## config.mk

```make
export PLATFORM = asap7
export DESIGN_NAME = pure_literal_scanner_flat
export DESIGN_NICKNAME = d
export VERILOG_FILES = /design/src/rtl/pure_literal_scanner_if.sv /design/src/rtl/pure_literal_scanner.sv /design/src/flat_wrapper.sv
export SDC_FILE = /design/constraint.sdc
export NUM_CORES = 1
export LEC_CHECK = 0
export BUFFER_PORTS_ARGS = -buffer_cell BUFx3_ASAP7_75t_R
export CAP_MARGIN = 15
export CORE_MARGIN = 1.2
export CORE_UTILIZATION = 58
export CORNER = BC
export CTS_CLUSTER_DIAMETER = 8
export DETAILED_ROUTE_END_ITERATION = 10
export GPL_ROUTABILITY_DRIVEN = 0
export PLACE_DENSITY_LB_ADDON = 0.12
export SYNTH_ARGS = -nofsm -noshare
export SYNTH_HDL_FRONTEND = slang
export SYNTH_SLANG_ARGS = --single-unit
```

## constraint.sdc

```tcl
# times in ps, capacitances in fF
create_clock -name clock -period 370 [get_ports clock]
set_input_delay 18.5 -clock clock [delete_from_list [all_inputs] [get_ports clock]]
set_output_delay 18.5 -clock clock [all_outputs]
set_load 1 [all_outputs]
```

## src/rtl/pure_literal_scanner_if.sv

```systemverilog
// Handshake and formula bus between the clause store, the pure-literal scanner
// and the assignment unit.
interface pure_literal_scanner_if #(
    parameter int VAR_W       = 3,
    parameter int MAX_LITS    = 5,
    parameter int MAX_CLAUSES = 10
);
    localparam int LIT_W = VAR_W + 1;
    localparam int LEN_W = $clog2(MAX_LITS + 1);
    localparam int CL_W  = $clog2(MAX_CLAUSES + 1);

    logic                                  start;
    logic [MAX_CLAUSES*MAX_LITS*LIT_W-1:0] clause_lits;
    logic [MAX_CLAUSES*LEN_W-1:0]          clause_len;
    logic [MAX_CLAUSES-1:0]                clause_act;
    logic [CL_W-1:0]                       num_clauses;
    logic                                  busy;
    logic                                  done;
    logic                                  found;
    logic                                  lit_valid;
    logic                                  lit_ready;
    logic [VAR_W-1:0]                      lit_var;
    logic                                  lit_pol;
    logic [VAR_W-1:0]                      pure_count;

    modport master (
        output start, clause_lits, clause_len, clause_act, num_clauses, lit_ready,
        input  busy, done, found, lit_valid, lit_var, lit_pol, pure_count
    );

    modport slave (
        input  start, clause_lits, clause_len, clause_act, num_clauses, lit_ready,
        output busy, done, found, lit_valid, lit_var, lit_pol, pure_count
    );
endinterface

```

## src/rtl/pure_literal_scanner.sv

```systemverilog
// Pure-literal finder: tallies variable polarities one clause per cycle, then
// streams pure literals in ascending variable order over a valid/ready port.
module pure_literal_scanner #(
    parameter int VAR_W       = 3,
    parameter int MAX_LITS    = 5,
    parameter int MAX_CLAUSES = 10,
    parameter int FIND_ALL    = 1
) (
    input  logic                  clock,
    input  logic                  reset,
    pure_literal_scanner_if.slave bus
);
    localparam int LIT_W = VAR_W + 1;
    localparam int LEN_W = $clog2(MAX_LITS + 1);
    localparam int CL_W  = $clog2(MAX_CLAUSES + 1);
    localparam int NV    = 2**VAR_W - 1;

    localparam logic [CL_W-1:0]  MAXC       = CL_W'(MAX_CLAUSES);
    localparam logic [LEN_W-1:0] MAXL       = LEN_W'(MAX_LITS);
    localparam logic [VAR_W-1:0] LASTV      = VAR_W'(NV);
    localparam bit               STOP_FIRST = (FIND_ALL == 0);

    typedef enum logic [1:0] {IDLE, SCAN, EMIT, DONE} state_t;
    state_t state, state_nxt;

    logic [MAX_CLAUSES*MAX_LITS*LIT_W-1:0] lits_q;
    logic [MAX_CLAUSES*LEN_W-1:0]          len_q;
    logic [MAX_CLAUSES-1:0]                act_q;
    logic [CL_W-1:0]                       ncl_q;
    logic [CL_W-1:0]                       cidx_q;
    logic [VAR_W-1:0]                      v_q;
    logic [VAR_W-1:0]                      cnt_q;
    logic [NV:0]                           pos_q;
    logic [NV:0]                           neg_q;
    logic                                  found_q;

    logic [CL_W-1:0]  ncl_in;
    logic [LEN_W-1:0] cur_len;
    logic             cur_act;
    logic [LIT_W-1:0] cur_lit [MAX_LITS];
    logic [NV:0]      pos_set;
    logic [NV:0]      neg_set;
    logic             pure_v;
    logic             lit_valid;
    logic             hs;
    logic             advance;
    logic             last_v;

    assign ncl_in = (bus.num_clauses > MAXC) ? MAXC : bus.num_clauses;

    always_comb begin : clause_select
        cur_len = '0;
        cur_act = 1'b0;
        for (int unsigned s = 0; s < MAX_LITS; s++) cur_lit[s] = '0;
        for (int unsigned c = 0; c < MAX_CLAUSES; c++) begin
            if (CL_W'(c) == cidx_q) begin
                cur_len = len_q[c*LEN_W +: LEN_W];
                cur_act = act_q[c];
                for (int unsigned s = 0; s < MAX_LITS; s++)
                    cur_lit[s] = lits_q[(c*MAX_LITS + s)*LIT_W +: LIT_W];
            end
        end
        if (cur_len > MAXL) cur_len = MAXL;
    end

    // Var 0 marks an empty slot and never reaches the bitmaps.
    always_comb begin : tally
        pos_set = '0;
        neg_set = '0;
        for (int unsigned s = 0; s < MAX_LITS; s++) begin
            if (cur_act && (LEN_W'(s) < cur_len) && (cur_lit[s][LIT_W-1:1] != '0)) begin
                if (cur_lit[s][0]) pos_set[cur_lit[s][LIT_W-1:1]] = 1'b1;
                else               neg_set[cur_lit[s][LIT_W-1:1]] = 1'b1;
            end
        end
    end

    assign pure_v    = pos_q[v_q] ^ neg_q[v_q];
    assign lit_valid = (state == EMIT) && pure_v;
    assign hs        = lit_valid && bus.lit_ready;
    assign advance   = (state == EMIT) && (!pure_v || bus.lit_ready);
    assign last_v    = (v_q == LASTV);

    always_ff @(posedge clock or negedge reset) begin
        if (!reset) state <= IDLE;
        else        state <= state_nxt;
    end

    always_comb begin : next_state
        state_nxt = state;
        case (state)
            IDLE: if (bus.start) state_nxt = (ncl_in == '0) ? EMIT : SCAN;
            SCAN: if (cidx_q == ncl_q - CL_W'(1)) state_nxt = EMIT;
            EMIT: begin
                if (hs && STOP_FIRST)       state_nxt = DONE;
                else if (advance && last_v) state_nxt = DONE;
            end
            DONE: state_nxt = IDLE;
            default: state_nxt = IDLE;
        endcase
    end

    always_ff @(posedge clock or negedge reset) begin
        if (!reset) begin
            lits_q  <= '0;
            len_q   <= '0;
            act_q   <= '0;
            ncl_q   <= '0;
            cidx_q  <= '0;
            v_q     <= '0;
            cnt_q   <= '0;
            pos_q   <= '0;
            neg_q   <= '0;
            found_q <= 1'b0;
        end else begin
            case (state)
                IDLE: begin
                    if (bus.start) begin
                        lits_q  <= bus.clause_lits;
                        len_q   <= bus.clause_len;
                        act_q   <= bus.clause_act;
                        ncl_q   <= ncl_in;
                        cidx_q  <= '0;
                        v_q     <= VAR_W'(1);
                        cnt_q   <= '0;
                        pos_q   <= '0;
                        neg_q   <= '0;
                        found_q <= 1'b0;
                    end
                end
                SCAN: begin
                    pos_q  <= pos_q | pos_set;
                    neg_q  <= neg_q | neg_set;
                    cidx_q <= cidx_q + CL_W'(1);
                end
                EMIT: begin
                    if (hs) begin
                        cnt_q   <= cnt_q + VAR_W'(1);
                        found_q <= 1'b1;
                    end
                    if (advance) v_q <= v_q + VAR_W'(1);
                end
                default: ;
            endcase
        end
    end

    assign bus.busy       = (state == SCAN) || (state == EMIT);
    assign bus.done       = (state == DONE);
    assign bus.found      = found_q;
    assign bus.lit_valid  = lit_valid;
    assign bus.lit_var    = lit_valid ? v_q : '0;
    assign bus.lit_pol    = lit_valid & pos_q[v_q];
    assign bus.pure_count = cnt_q;
endmodule

```

## src/flat_wrapper.sv

```systemverilog
// flat-port wrapper written by rule: the top's interface ports become plain ports
module pure_literal_scanner_flat 
#(
    parameter int VAR_W       = 3,
    parameter int MAX_LITS    = 5,
    parameter int MAX_CLAUSES = 10,
    parameter int FIND_ALL    = 1
)
  (clock, reset, bus_start, bus_clause_lits, bus_clause_len, bus_clause_act, bus_num_clauses, bus_lit_ready, bus_busy, bus_done, bus_found, bus_lit_valid, bus_lit_var, bus_lit_pol, bus_pure_count);
  pure_literal_scanner_if #(.VAR_W(VAR_W), .MAX_LITS(MAX_LITS), .MAX_CLAUSES(MAX_CLAUSES)) bus_i ();
  input  logic clock;
  input  logic reset;
  input wire logic [$bits(bus_i.start)-1:0] bus_start;
  input wire logic [$bits(bus_i.clause_lits)-1:0] bus_clause_lits;
  input wire logic [$bits(bus_i.clause_len)-1:0] bus_clause_len;
  input wire logic [$bits(bus_i.clause_act)-1:0] bus_clause_act;
  input wire logic [$bits(bus_i.num_clauses)-1:0] bus_num_clauses;
  input wire logic [$bits(bus_i.lit_ready)-1:0] bus_lit_ready;
  output wire logic [$bits(bus_i.busy)-1:0] bus_busy;
  output wire logic [$bits(bus_i.done)-1:0] bus_done;
  output wire logic [$bits(bus_i.found)-1:0] bus_found;
  output wire logic [$bits(bus_i.lit_valid)-1:0] bus_lit_valid;
  output wire logic [$bits(bus_i.lit_var)-1:0] bus_lit_var;
  output wire logic [$bits(bus_i.lit_pol)-1:0] bus_lit_pol;
  output wire logic [$bits(bus_i.pure_count)-1:0] bus_pure_count;
  assign bus_i.start = bus_start;
  assign bus_i.clause_lits = bus_clause_lits;
  assign bus_i.clause_len = bus_clause_len;
  assign bus_i.clause_act = bus_clause_act;
  assign bus_i.num_clauses = bus_num_clauses;
  assign bus_i.lit_ready = bus_lit_ready;
  assign bus_busy = bus_i.busy;
  assign bus_done = bus_i.done;
  assign bus_found = bus_i.found;
  assign bus_lit_valid = bus_i.lit_valid;
  assign bus_lit_var = bus_i.lit_var;
  assign bus_lit_pol = bus_i.lit_pol;
  assign bus_pure_count = bus_i.pure_count;
  pure_literal_scanner #(.VAR_W(VAR_W), .MAX_LITS(MAX_LITS), .MAX_CLAUSES(MAX_CLAUSES), .FIND_ALL(FIND_ALL)) u_core (.clock(clock), .reset(reset), .bus(bus_i));
endmodule
```

# --- Yosys cells after proc, flatten, opt, wreduce, memory -nomap -nowiden ---
# Index checks and enable logic that the tools add are counted.
word_totals:
  reg_bits: 273
  wordCells: 187
classes:
  add_sub_neg: 4
  n_lt_le_gt_ge: 18
  eq_ne: 19
  n_mux: 86
  bitwise: 12
  n_reduce_logical: 37
ops:
  columns: ["cell", "count"]
  rows:
  - ["$mux 20", 10]
  - ["$mux 8", 21]
  - ["$or 8x8->8", 10]
  - ["$mux 3", 16]
  - ["$pmux 8 s2", 2]
  - ["$lt 3x4->1 const B", 6]
  - ["$logic_and 1x1->1", 19]
  - ["$mux 1", 19]
  - ["$eq 3x4->1 const A", 4]
  - ["$demux 1 s3", 5]
  - ["$ge 3x1->1 const B", 5]
  - ["$reduce_bool 3->1", 5]
  - ["$pmux 3 s2", 2]
  - ["$reduce_and 3->1", 3]
  - ["$eq 2x4->1 const A", 2]
  - ["$eq 4x4->1 const A", 2]
  - ["$logic_not 4->1", 2]
  - ["$mux 2", 4]
  - ["$mux 4", 2]
  - ["$pmux 2 s4", 1]
  - ["$pmux 4 s2", 1]
  - ["$add 3x1->3 const B", 2]
  - ["$bmux 1 s3", 2]
  - ["$lt 1x3->1 const A", 2]
  - ["other kinds (21)", 29]

# --- Longest topological paths before layout ---
# Gate-level depths: netlist (run 1).
depth:
  ltp_word: 31
  ltp_mapped: 11
  depth_no_buf: 8

# --- Worst setup path after synthesis (run 1) ---
# Ideal clock, no wire load.
synth_timing:
  path_type: "flip-flop to flip-flop"
  start: "register u_core.cidx_q[1]"
  end: "register u_core.pos_q[3]"
  setup_ps: 14.8
  t_arrival_ps: 260.7
  required_ps: 355.2
  setup_slack_ps: 94.6
  stages_incl_launch_ff: 10
  path_buffers: 1
  synth_period_minus_slack_ps: 275.4
  cell_sequence: "DFFASRHQNx1 -> OR2x2 -> BUFx2 -> OR3x1 -> OA222x2 -> OA211x2 -> AO21x1 -> NOR3x1 -> AO211x2 -> AO222x2"
synth_via:
  elab_chain_cells: 31
  word_cells_on_any_way: 103
  cone_classes: "16 x order compare; 9 x eq/ne; 52 x mux; 5 x bitwise; 21 x reduce/logical"
synth_lines:
  columns: ["element", "line", "rtl"]
  rows:
  - ["start, declared", "pure_literal_scanner.sv:30", "logic [CL_W-1:0] cidx_q;"]
  - ["start signal, assigned", "pure_literal_scanner.sv:134", "cidx_q <= cidx_q + CL_W'(1);"]
  - ["$logic_not 4->1", "pure_literal_scanner.sv:56", "if (CL_W'(c) == cidx_q) begin"]
  - ["$mux 3 or $mux 20 (tied branches) (10 in a row)", "pure_literal_scanner.sv:56", null]
  - ["$gt 3x3->1, or another cell as far along", "pure_literal_scanner.sv:63", "if (cur_len > MAXL) cur_len = MAXL;"]
  - ["$mux 3 or $logic_and 1x1->1 (tied branches)", "pure_literal_scanner.sv:63, pure_literal_scanner.sv:72", null]
  - ["$lt 1x3->1 or $mux 1 (tied branches)", "pure_literal_scanner.sv:71, pure_literal_scanner.sv:72", null]
  - ["$logic_and 1x1->1 or $demux 1 s3 (tied branches)", "pure_literal_scanner.sv:71, pure_literal_scanner.sv:72", null]
  - ["$logic_and 1x1->1 or $mux 8 (tied branches)", "pure_literal_scanner.sv:71, pure_literal_scanner.sv:72", null]
  - ["$mux 8", "pure_literal_scanner.sv:71", "if (cur_act && (LEN_W'(s) < cur_len) && (cur_lit[s][LIT_W-1:1] != '0)) begin"]
  - ["[... 6 more ...]", null, null]
  - ["$or 8x8->8 (no source line)", null, null]
  - ["$mux 8", "pure_literal_scanner.sv:72", "if (cur_lit[s][0]) pos_set[cur_lit[s][LIT_W-1:1]] = 1'b1;"]
  - ["$mux 8", "pure_literal_scanner.sv:71", null]
  - ["$or 8x8->8 (no source line)", null, null]
  - ["$mux 8", "pure_literal_scanner.sv:72", null]
  - ["$mux 8 *", "pure_literal_scanner.sv:71", null]
  - ["$or 8x8->8 *", "pure_literal_scanner.sv:132", "pos_q <= pos_q | pos_set;"]
  - ["$pmux 8 s2 *", "pure_literal_scanner.sv:116", "case (state)"]
  - ["end signal, assigned", "pure_literal_scanner.sv:132", null]
  - ["end, declared", "pure_literal_scanner.sv:33", "logic [NV:0] pos_q;"]
# Every way passes the cells marked *; elsewhere a longest branch is shown, timed or not.
# A chain may end at the register's enable or synchronous reset.

# --- Worst setup path after layout (run 1) ---
layout_timing:
  start: "register u_core.cidx_q[3]"
  end: "register u_core.pos_q[3]"
# Same word-level chain as after synthesis.

==> impl_metrics.csv, run 1 <==
group,metric,value,unit
outcome,outcome,"completed",
floorplanning,start_util,59.2,%
clock_tree,cts_buffers,34,
worst_setup_path,critPathArrivalTime,429,ps
clock_tree,cts_sinks,273,
global_route,grt_pass1_vias,19000,
clock_tree,clk_latency,77,ps
routing,avgViaCountPerCell,7.96,
synth,yosys.area.top_type,"DFFASRHQNx1",
power,p_leak,181,nW
global_route,grt_pass1_wl,11000,um
global_route,grt_max_degree,98,
synth,synth_common_cells,"313 x AO21x1, 273 x DFFASRHQNx1, 254 x NOR2x1",
routing,wl_m2,2180,um
layout,nets,3317,
routing,m4_length,1900,um
sta,fin_crit_sh,97.6,%
worst_setup_path,crit_type,"reg2reg",
synth,synth_cell_types,43,
routing,wl_m3,4610,um
routing,via_count,25800,
worst_setup_path,path_delay_family,"compound AO/OA/AOI/OAI gates",
worst_setup_path,cp_slowest_cell,"DFFASRHQNx1",
routing,drc,0,
worst_setup_path,cp.required,438,ps
sta,period_needed,361,ps
worst_setup_path,end_kind,"flop",
worst_setup_path,crit_path_start_kind,"flop",
worst_setup_path,reg2regPathDepth,8,
power,power,8.09,mW
routing,drt-pass1-iter-count,5,
synth,synth-seq-area-share,45.5,%
sta,finalHoldViolations,0,
synth,netlist_instances,1590,
synth,avgSynthCellArea,0.143,sq um
worst_setup_path,slowest_delay,76,ps
global_route,grt.total_usage,18.1,%
clock_tree,root_buffer,"BUFx4",
layout,final_layout_size_suffix_gt1_share,50.1,%
synth,ys_warn_count,1,
sta,skew,6.46,ps
synth,synth_area,228,sq um
clock_tree,cts_tree,"done",
worst_setup_path,rrSetupSlack,9,ps
floorplanning,die_w,22.2,um
global_route,grt_remaining_overflow,0,
floorplanning,fp.coreArea,384,sq um
placement,place_inst,2189,
floorplanning,ios,259,
floorplanning,die_area,493,sq um
clock_tree,clkSlewWorstSetupHoldPaths,13,ps
synth,synthTopCellsByArea,"DFFASRHQNx1 45%, AO21x1 12%, NOR2x1 9.8%",
synth,yosysMostFrequentCell,"AO21x1",
routing,drt_iter0_markers,1032,
clock_tree,postCtsSetupRepairBufs,0,
sta,drv_slew,0,
layout,antenna_cells,0,
worst_setup_path,crit_path_max_fanout,19,
min_path,hold_class,"in2reg",
routing,wl_per_cell,2.95,um
routing,ant_nets,0,
layout,final_cell_count_no_fill,3237,
sta,worstMarginPinSlew,191,ps
synth,synthFlopType,"DFFASRHQNx1",
sta,slew_headroom,40.2,%
placement,dp_hpwl,5100,um
synth,synth-seq-cells,273,
sta,fmax,2770,MHz
worst_setup_path,critical_path_buf_inv_count,1,
clock_tree,htree_levels,2,
sta,setup_tns,0,ps
worst_setup_path,path_cells,"BUFx3 > NAND2x2 > AOI21x1 > OR4x1 > OA211x2 > AO221x1 > AO211x2 > AO222x2",
sta,rsz0062_at_grt,"false",
floorplanning,std_cell_rows,72,
worst_setup_path,crit_cells,8,
floorplanning,die_h,22.2,um
min_path,hold_depth,6,
sta,finalSetupViolCount,0,
synth,async_reset_ff_share,100,%
synth,yosysTopAreaCellShare,45.5,%
placement,port_buffers,258,
routing,wirelength,9560,um
run,drv_cap,0,
clock_tree,clk_path_buf_depth,3,
power,peakVddDrop,8.68,mV
layout,syn2layout_area_growth,50.7,%
power,power_density,23600,nW/um^2
-- registers in the layout, summed over array words and instances, names as in the netlist --
register               flops
u_core.lits_q            200
u_core.state               2
u_core.ncl_q               4
u_core.len_q              30
u_core.pos_q               8
u_core.cidx_q              4
u_core.v_q                 3
u_core.act_q              10
u_core.bus.pure_count      3
u_core.neg_q               8
u_core.bus.found           1
-- kinds of logic (layout without fill, tap and decap cells) --
family          Yosys count  count (layout)  synth area share, %
compound gates          532             532                 24.8
xor+xnor                  4               4                0.282
buf+inv                 168            1399                 5.00
flops                   273             273                 45.5
other cells               1             273               0.0192
simple gates            612             612                 24.4
-- path summary, 6_finish.rpt --
path                                startpoint                end
max in group asynchronous                reset  u_core.lits_q[59]
min                        bus_clause_lits[19]  u_core.lits_q[19]
max reg2reg                   u_core.cidx_q[3]    u_core.pos_q[3]
max                           u_core.cidx_q[3]    u_core.pos_q[3]
min in group asynchronous                reset   u_core.lits_q[6]
min reg2reg                    u_core.neg_q[0]    u_core.neg_q[0]
-- area by class of cell --
class | instances | area, sq um
multi-input cells | 1148 | 113
flip-flops and latches | 273 | 103
repair buffers | 1285 | 98.9
fillers | 1126 | 41.3
tie cells | 273 | 11.9
clock buffers | 57 | 8.81
well taps | 144 | 4.20
inverters | 54 | 2.41
clock inverters | 3 | 0.306
-- metal layers --
metal	share of wire, %	GRT usage (%)
M5	8.3	6.17
M3	48	37.5
M4	20	6.89
M2	23	38.3
M7	0.36	0
M6	0.45	0
-- per-stage QoR --
stage          worst slack, ps  area [sq um]  util, %  hold slack [ps]
5_1_grt                   1.74           343     89.2            0.859
4_1_cts                   28.1           304     79.1            -45.6
3_5_place_dp              33.4           262     68.1             32.5
3_3_place_gp              36.7           262     68.1             32.3
2_1_floorplan             94.6           239        -             1.60
6_report                  9.02           343     89.2             2.47
-- power breakdown --
group / switching, mW / internal (mW)
combinational: 2.35 / 2.26
sequential: 0.591 / 1.85
clock: 0.446 / 0.603
total: 3.39 / 4.70
-- what timing repair did --
action | in CTS | in global routing
endpoints found under the hold margin | 350 | 338
endpoints found under the setup margin | 0 | 1
gates resized for setup | 0 | 1
hold buffers | 453 | 535
-- tightest hold or removal path, cell delays in order --
cell	delay, ps
BUFx2	10
BUFx2	12
BUFx3	11
BUFx2	12
AO21x1	14
BUFx2	14
-- cell usage in the layout (no fill, tap or decap), drive strengths merged, types with 2 or more instances in the layout --
cell type,count
AOI21,37
XNOR2,3
OA31,4
AND2,68
OR5,3
BUF,1342
INV,57
AO221,26
AO211,8
OR4,26
AO222,2
NOR3,11
AND5,4
AOI22,3
OA211,31
AO32,17
AO21,313
AND3,37
AOI221,4
TIEHI,273
AND4,24
DFFASRHQN,273
OR2,39
OA22,13
OR3,99
AOI211,4
NOR2,254
OAI22,13
OA222,2
OA21,22
OAI21,30
NAND2,47
Note: power is estimated with default switching activity, not from simulation.
==> inputs of run 2 (changes only) <==
--- a/config.mk
+++ b/config.mk
@@ -8,9 +8,10 @@
 export BUFFER_PORTS_ARGS = -buffer_cell BUFx3_ASAP7_75t_R
 export CAP_MARGIN = 15
 export CORE_MARGIN = 1.2
-export CORE_UTILIZATION = 58
+export CORE_UTILIZATION = 55
 export CORNER = BC
 export CTS_CLUSTER_DIAMETER = 8
+export CTS_CLUSTER_SIZE = 24
 export DETAILED_ROUTE_END_ITERATION = 10
 export GPL_ROUTABILITY_DRIVEN = 0
 export PLACE_DENSITY_LB_ADDON = 0.12
==> run 2 against run 1 <==
  * Worst setup slack better by 7.5 ps
  * Flip-flop and latch count unchanged
  * The flow now finishes with violations (negative hold slack)
  * Critical path depth unchanged
  * Clock skew grew 0.54 ps
  * Sequential share of layout area grew 0.073 points
  * Critical endpoint is now u_core.pos_q[5]
  * Via count is 4.4% lower
  * Final cell count decreased by 0.62%
  * Clock-buffer cell count fell by 36
  * Hold slack worse by 15 ps
  * Critical path type unchanged
  * Register-to-register slack improved by 7 ps
==> impl_metrics.csv, run 2 (synthesis gave the netlist of run 1 again) <==
group,metric,value,unit
worst_setup_path,end_kind,"flop",
routing,drt_iter0_markers,795,
power,p_leak,179,nW
worst_setup_path,crit_path_end,"u_core.pos_q[5]",
routing,via_count,24600,
sta,finalSetupViolCount,0,
routing,top_layer_used,"M7",
placement,dpl_worst_slack,34.3,ps
min_path,min-delay-start,"bus_clause_lits[101]",
layout,final_layout_size_suffix_gt1_share,49.7,%
min_path,hold_class,"in2reg",
floorplanning,std_cell_rows,74,
layout,antenna_cells,0,
routing,wl_per_cell,2.74,um
power,power,7.73,mW
sta,setup_slack,16.5,ps
global_route,grt_max_degree,107,
clock_tree,cts_buffers,21,
routing,ant_nets,0,
sta,worstMarginPinSlew,171,ps
worst_setup_path,crit_type,"reg2reg",
clock_tree,clk_path_buf_depth,3,
global_route,grt_remaining_overflow,0,
worst_setup_path,crit_path_start_kind,"flop",
clock_tree,root_buffer,"BUFx4",
sta,fin_crit_sh,95.5,%
routing,m4_length,1530,um
sta,slew_headroom,46.4,%
sta,drv_slew,0,
worst_setup_path,crit_cells,8,
worst_setup_path,reg2regPathDepth,8,
layout,nets,3303,
worst_setup_path,path_delay_family,"compound AO/OA/AOI/OAI gates",
layout,layout_common_cells,"985 x BUFx2, 313 x AO21x1, 281 x BUFx3",
sta,hold-worst-slack,-12.5,ps
floorplanning,ios,259,
worst_setup_path,cp_common_cell,"AO221x1",
routing,drt-pass1-iter-count,4,
outcome,violations,"negative hold slack",
placement,port_buffers,258,
layout,largest_registers,"u_core.lits_q (200), u_core.len_q (30), u_core.act_q (10)",
clock_tree,cts_tree,"done",
layout,multi_input_area,113,sq um
routing,avgViaCountPerCell,7.65,
worst_setup_path,path_cells,"OR2x2 > NOR2x1 > AO221x1 > OR4x1 > OA211x2 > AO32x1 > AO221x1 > AO221x1",
sta,rsz0062_at_grt,"false",
worst_setup_path,cp.required,439,ps
floorplanning,start_util,56.2,%
worst_setup_path,critPathLaunch,"u_core.cidx_q[2]",
global_route,grt_pass1_vias,18400,
routing,wl_m2,2300,um
sta,skew,6.99,ps
floorplanning,die_area,517,sq um
worst_setup_path,cp_slowest_cell,"DFFASRHQNx1",
clock_tree,cts_sinks,273,
floorplanning,die_w,22.7,um
run,drv_cap,0,
clock_tree,htree_levels,1,
worst_setup_path,crit-reg2reg-capture,"u_core.pos_q[5]",
layout,largest_reg_flops,200,
worst_setup_path,rrSetupSlack,17,ps
power,peakVddDrop,9.27,mV
outcome,outcome,"finished with violations",
sta,fmax,2830,MHz
worst_setup_path,slowest_delay,77,ps
routing,wirelength,8810,um
layout,syn2layout_area_growth,50.3,%
global_route,grt.total_usage,16.1,%
global_route,grt_pass1_wl,10400,um
sta,period_needed,353,ps
sta,finalHoldViolations,105,
worst_setup_path,critPathArrivalTime,423,ps
layout,regArea,103,sq um
layout,regMostFlops,"u_core.lits_q",
worst_setup_path,critical_path_buf_inv_count,0,
clock_tree,clk_latency,78,ps
floorplanning,fp.coreArea,405,sq um
layout,finish.utilization,84.5,%
clock_tree,clkSlewWorstSetupHoldPaths,21,ps
layout,fillers,1424,
placement,dp_hpwl,5070,um
sta,setup_tns,0,ps
floorplanning,die_h,22.7,um
power,power_density,22600,nW/um^2
worst_setup_path,crit_path_max_fanout,13,
worst_setup_path,r2r_start,"u_core.cidx_q[2]",
routing,drc,0,
layout,layout.cells.most_common,"BUFx2",
routing,wl_m3,4460,um
## run 2: layer usage
metal	vias to the layer above	track usage [%]
M1	8257	-
M2	12600	36.6
M3	3229	33.0
M4	497	5.32
M5	10	4.07
M6	4	0
M7	-	0
## run 2: where the power goes
group          switching [mW]  total (mW)  internal [mW]
Sequential              0.546        2.38           1.84
Clock                   0.480       0.770          0.290
Combinational            2.30        4.58           2.28
## run 2: final cells by class
| class | instances | area share (%) |
|---|---|---|
| multi-input cells | 1148 | 33.0 |
| flip-flops and latches | 273 | 30.3 |
| repair buffers | 1284 | 29.1 |
| tie cells | 273 | 3.49 |
| well taps | 148 | 1.26 |
| clock inverters | 16 | 1.24 |
| clock buffers | 21 | 1.01 |
| inverters | 54 | 0.703 |
## run 2: repair_timing
item,CTS,global route
setup endpoints to repair,0,0
hold buffers,447,538
gates resized for setup,0,0
setup buffers,0,0
endpoints found under the hold margin,358,376
## run 2: how the worst min path moves through the flow
stage | endpoint | cells past startpoint | slack (ps)
final | u_core.lits_q[101] | 5 | -12
after CTS | u_core.lits_q[101] | 2 | -48
after global routing | u_core.lits_q[193] | 5 | -13
after floorplan | u_core.act_q[0] | 0 | 2
after detailed placement | u_core.lits_q[185] | 2 | 33
after global placement | u_core.lits_q[118] | 2 | 32
## run 2: worst reg2reg max path, stage delays in order, from the launching register on
cell	delay (ps)
DFFASRHQNx1	77
OR2x2	43
NOR2x1	25
AO221x1	26
OR4x1	51
OA211x2	52
AO32x1	26
AO221x1	23
AO221x1	23
## run 2: stage by stage
stage               instance area [sq um]  cells  hold slack, ps
finish                                342   3217           -12.5
detailed placement                    262   2194            32.5
global route                          342   3217           -13.3
CTS                                   303   2678           -47.5
global placement                      262   2194            32.4
floorplan                             239   1862            1.60
==> inputs of run 3 (changes only) <==
--- a/config.mk
+++ b/config.mk
@@ -5,8 +5,10 @@
 export SDC_FILE = /design/constraint.sdc
 export NUM_CORES = 1
 export LEC_CHECK = 0
+export ABC_AREA = 1
 export BUFFER_PORTS_ARGS = -buffer_cell BUFx3_ASAP7_75t_R
 export CAP_MARGIN = 15
+export CORE_ASPECT_RATIO = 0.75
 export CORE_MARGIN = 1.2
 export CORE_UTILIZATION = 55
 export CORNER = BC
==> run 3 against run 2 <==
  * The run still ends with negative hold slack unresolved
  * Synthesized cell count is 6.0% higher
  * Hold slack gained 11 ps
  * Via count fell by 7.9%
  * Final cell count grew 3.3%
  * Critical endpoint is now u_core.neg_q[7]
==> impl_metrics.csv, run 3 <==
group,metric,value,unit
routing,ant_nets,0,
power,power_frac_seq,30.1,%
global_route,grt_pass1_wl,9590,um
placement,port_buffers,258,
floorplanning,die_area,539,sq um
clock_tree,htree_levels,1,
layout,finish.utilization,83.2,%
global_route,use_m2,31.7,%
power,power,7.97,mW
routing,via_count,22700,
power,pwr-share-comb,56.3,%
layout,regMostFlops,"u_core.lits_q",
synth,synth_area,238,sq um
synth,synthTopCellsByArea,"DFFASRHQNx1 43%, NOR2x1 16%, AO21x1 9.8%",
outcome,outcome,"finished with violations",
routing,wirelength,7990,um
placement,dp_hpwl,4460,um
clock_tree,cts_buffers,20,
floorplanning,ios,259,
worst_setup_path,critPathArrivalTime,425,ps
clock_tree,post_cts_resized,0,
synth,synth_common_cells,"443 x NOR2x1, 273 x DFFASRHQNx1, 267 x AO21x1",
layout,nets,3425,
floorplanning,std_cell_rows,66,
layout,layout_common_cells,"990 x BUFx2, 443 x NOR2x1, 278 x BUFx3",
synth,synth_cell_types,42,
clock_tree,cts_sinks,273,
synth,yosys.area.top_type,"DFFASRHQNx1",
routing,wl_per_cell,2.40,um
clock_tree,clk_latency,75,ps
sta,setup_slack,10.2,ps
power,p_sw,3.55,mW
power,p_leak,182,nW
clock_tree,cts_tree,"done",
worst_setup_path,cp.required,435,ps
synth,synth-seq-area-share,43.5,%
layout,finalInstanceArea,355,sq um
synth,async_reset_ff_share,100,%
power,power_frac_clock,13.6,%
floorplanning,die_w,26.4,um
routing,drc,0,
power,power_density,22500,nW/um^2
sta,skew,9.42,ps
sta,finalSetupViolCount,0,
layout,largest_registers,"u_core.lits_q (200), u_core.len_q (30), u_core.act_q (10)",
floorplanning,die_h,20.4,um
synth,yosysTopAreaCellShare,43.5,%
sta,worstMarginPinSlew,199,ps
routing,avgViaCountPerCell,6.82,
routing,wl_m3,4270,um
clock_tree,clk_path_buf_depth,3,
synth,synthFlopType,"DFFASRHQNx1",
synth,ys_warn_count,1,
global_route,grt.total_usage,14.1,%
worst_setup_path,crit_type,"reg2reg",
layout,antenna_cells,0,
global_route,grt_pass1_vias,18000,
synth,netlist_instances,1685,
routing,drt_iter0_markers,580,
worst_setup_path,crit_path_max_fanout,15,
power,switching_share,44.5,%
sta,slew_headroom,37.7,%
placement,placed_area,272,sq um
global_route,groute.layer.m4.usage,3.42,%
worst_setup_path,crit_path_start_kind,"flop",
floorplanning,start_util,55.8,%
sta,finalHoldViolations,2,
placement,dpl_worst_slack,27.9,ps
layout,final_layout_size_suffix_gt1_share,44.8,%
routing,m4_length,1030,um
global_route,grt_busiest_layer,"M2",
synth,yosysMostFrequentCell,"NOR2x1",
global_route,grt_remaining_overflow,0,
routing,wl_m2,2240,um
min_path,hold_class,"in2async",
sta,setup_tns,0,ps
outcome,violations,"negative hold slack",
clock_tree,clkSlewWorstSetupHoldPaths,16,ps
sta,fin_crit_sh,97.3,%
synth,synth-seq-cells,273,
layout,layout.cells.most_common,"BUFx2",
sta,hold-worst-slack,-1.64,ps
sta,drv_slew,0,
power,p_int,4.42,mW
routing,drt-pass1-iter-count,4,
synth,avgSynthCellArea,0.141,sq um
layout,syn2layout_area_growth,49.1,%
global_route,grt_max_degree,91,
global_route,gr-usage-m3,30.1,%
sta,rsz0062_at_grt,"false",
sta,fmax,2780,MHz
run,drv_cap,0,
clock_tree,root_buffer,"BUFx8",
sta,period_needed,360,ps
power,peakVddDrop,8.80,mV
floorplanning,fp.coreArea,426,sq um
layout,largest_reg_flops,200,
worst_setup_path,end_kind,"flop",
-- run 3: kinds of logic (layout without fill, tap and decap cells) --
kind of cell | after synthesis | in the layout | synth area share, %
other | 1 | 273 | 0.0184
buffers and inverters | 234 | 1467 | 5.92
DFF | 273 | 273 | 43.5
and+or+nand+nor | 772 | 772 | 33.2
xor gates and xnor gates | 6 | 6 | 0.404
AOI/OAI and AO/OA | 399 | 399 | 17.0
-- run 3: area by class of cell --
type | count | area (sq um)
Inverter | 156 | 7.12
Sequential cell | 273 | 103
Tie cell | 273 | 11.9
Multi-Input combinational cell | 1177 | 120
Clock buffer | 23 | 6.52
Tap cell | 132 | 3.85
Timing Repair Buffer | 1276 | 97.7
Fill cell | 1602 | 71.5
Clock inverter | 12 | 3.72
-- run 3: worst max-delay path, cell delays in order (launching register included) --
cell         delay (ps)
DFFASRHQNx1          68
INVx3                22
NOR2x1               26
NAND2x2              45
NOR2x1               28
NOR2x1               14
NAND2x1              10
NOR2x1               17
AOI21x1              24
OAI21x1              46
NOR3x1               21
NOR3x1               14
OAI21x1               8
-- run 3: worst paths after layout --
check | start | endpoint | slack, ps | depth (start not counted)
worst max-delay path | u_core.cidx_q[2] | u_core.neg_q[7] | 10 | 12
worst min-delay path | reset | u_core.len_q[5] | -2 | 5
worst max register to register | u_core.cidx_q[2] | u_core.neg_q[7] | 10 | 12
worst min register to register | u_core.neg_q[0] | u_core.neg_q[0] | 41 | 1
max in group asynchronous | reset | u_core.lits_q[53] | 293 | 5
min in group clock | bus_clause_lits[166] | u_core.lits_q[166] | 2 | 6
-- run 3: power groups by stage --
stage / sequential [mW] / clock [mW] / combinational [mW]
finish: 2.40 / 1.09 / 4.48
CTS: 2.36 / 1.07 / 3.97
floorplan: 2.30 / 0 / 3.12
global placement: 2.38 / 0 / 3.47
global route: 2.42 / 1.11 / 4.61
detailed placement: 2.38 / 0 / 3.50
-- run 3: routing by layer --
metal	vias up	share of wire (%)
M7	-	0
M6	0	0
M5	2	5.6
M4	349	13
M3	2200	53
M2	12000	28
M1	8136	-
-- run 3: stage by stage --
stage                     instances  hold WS, ps
final                          3322        -1.64
after global routing           3322       -0.496
after CTS                      2798        -43.9
after detailed placement       2295         32.5
after global placement         2295         32.3
after floorplan                1957         1.60
-- run 3: what timing repair did --
item                                    in CTS  in global routing
hold endpoints to repair                   312                312
setup buffers                                0                  3
endpoints found under the setup margin       0                  3
hold buffers                               468                521
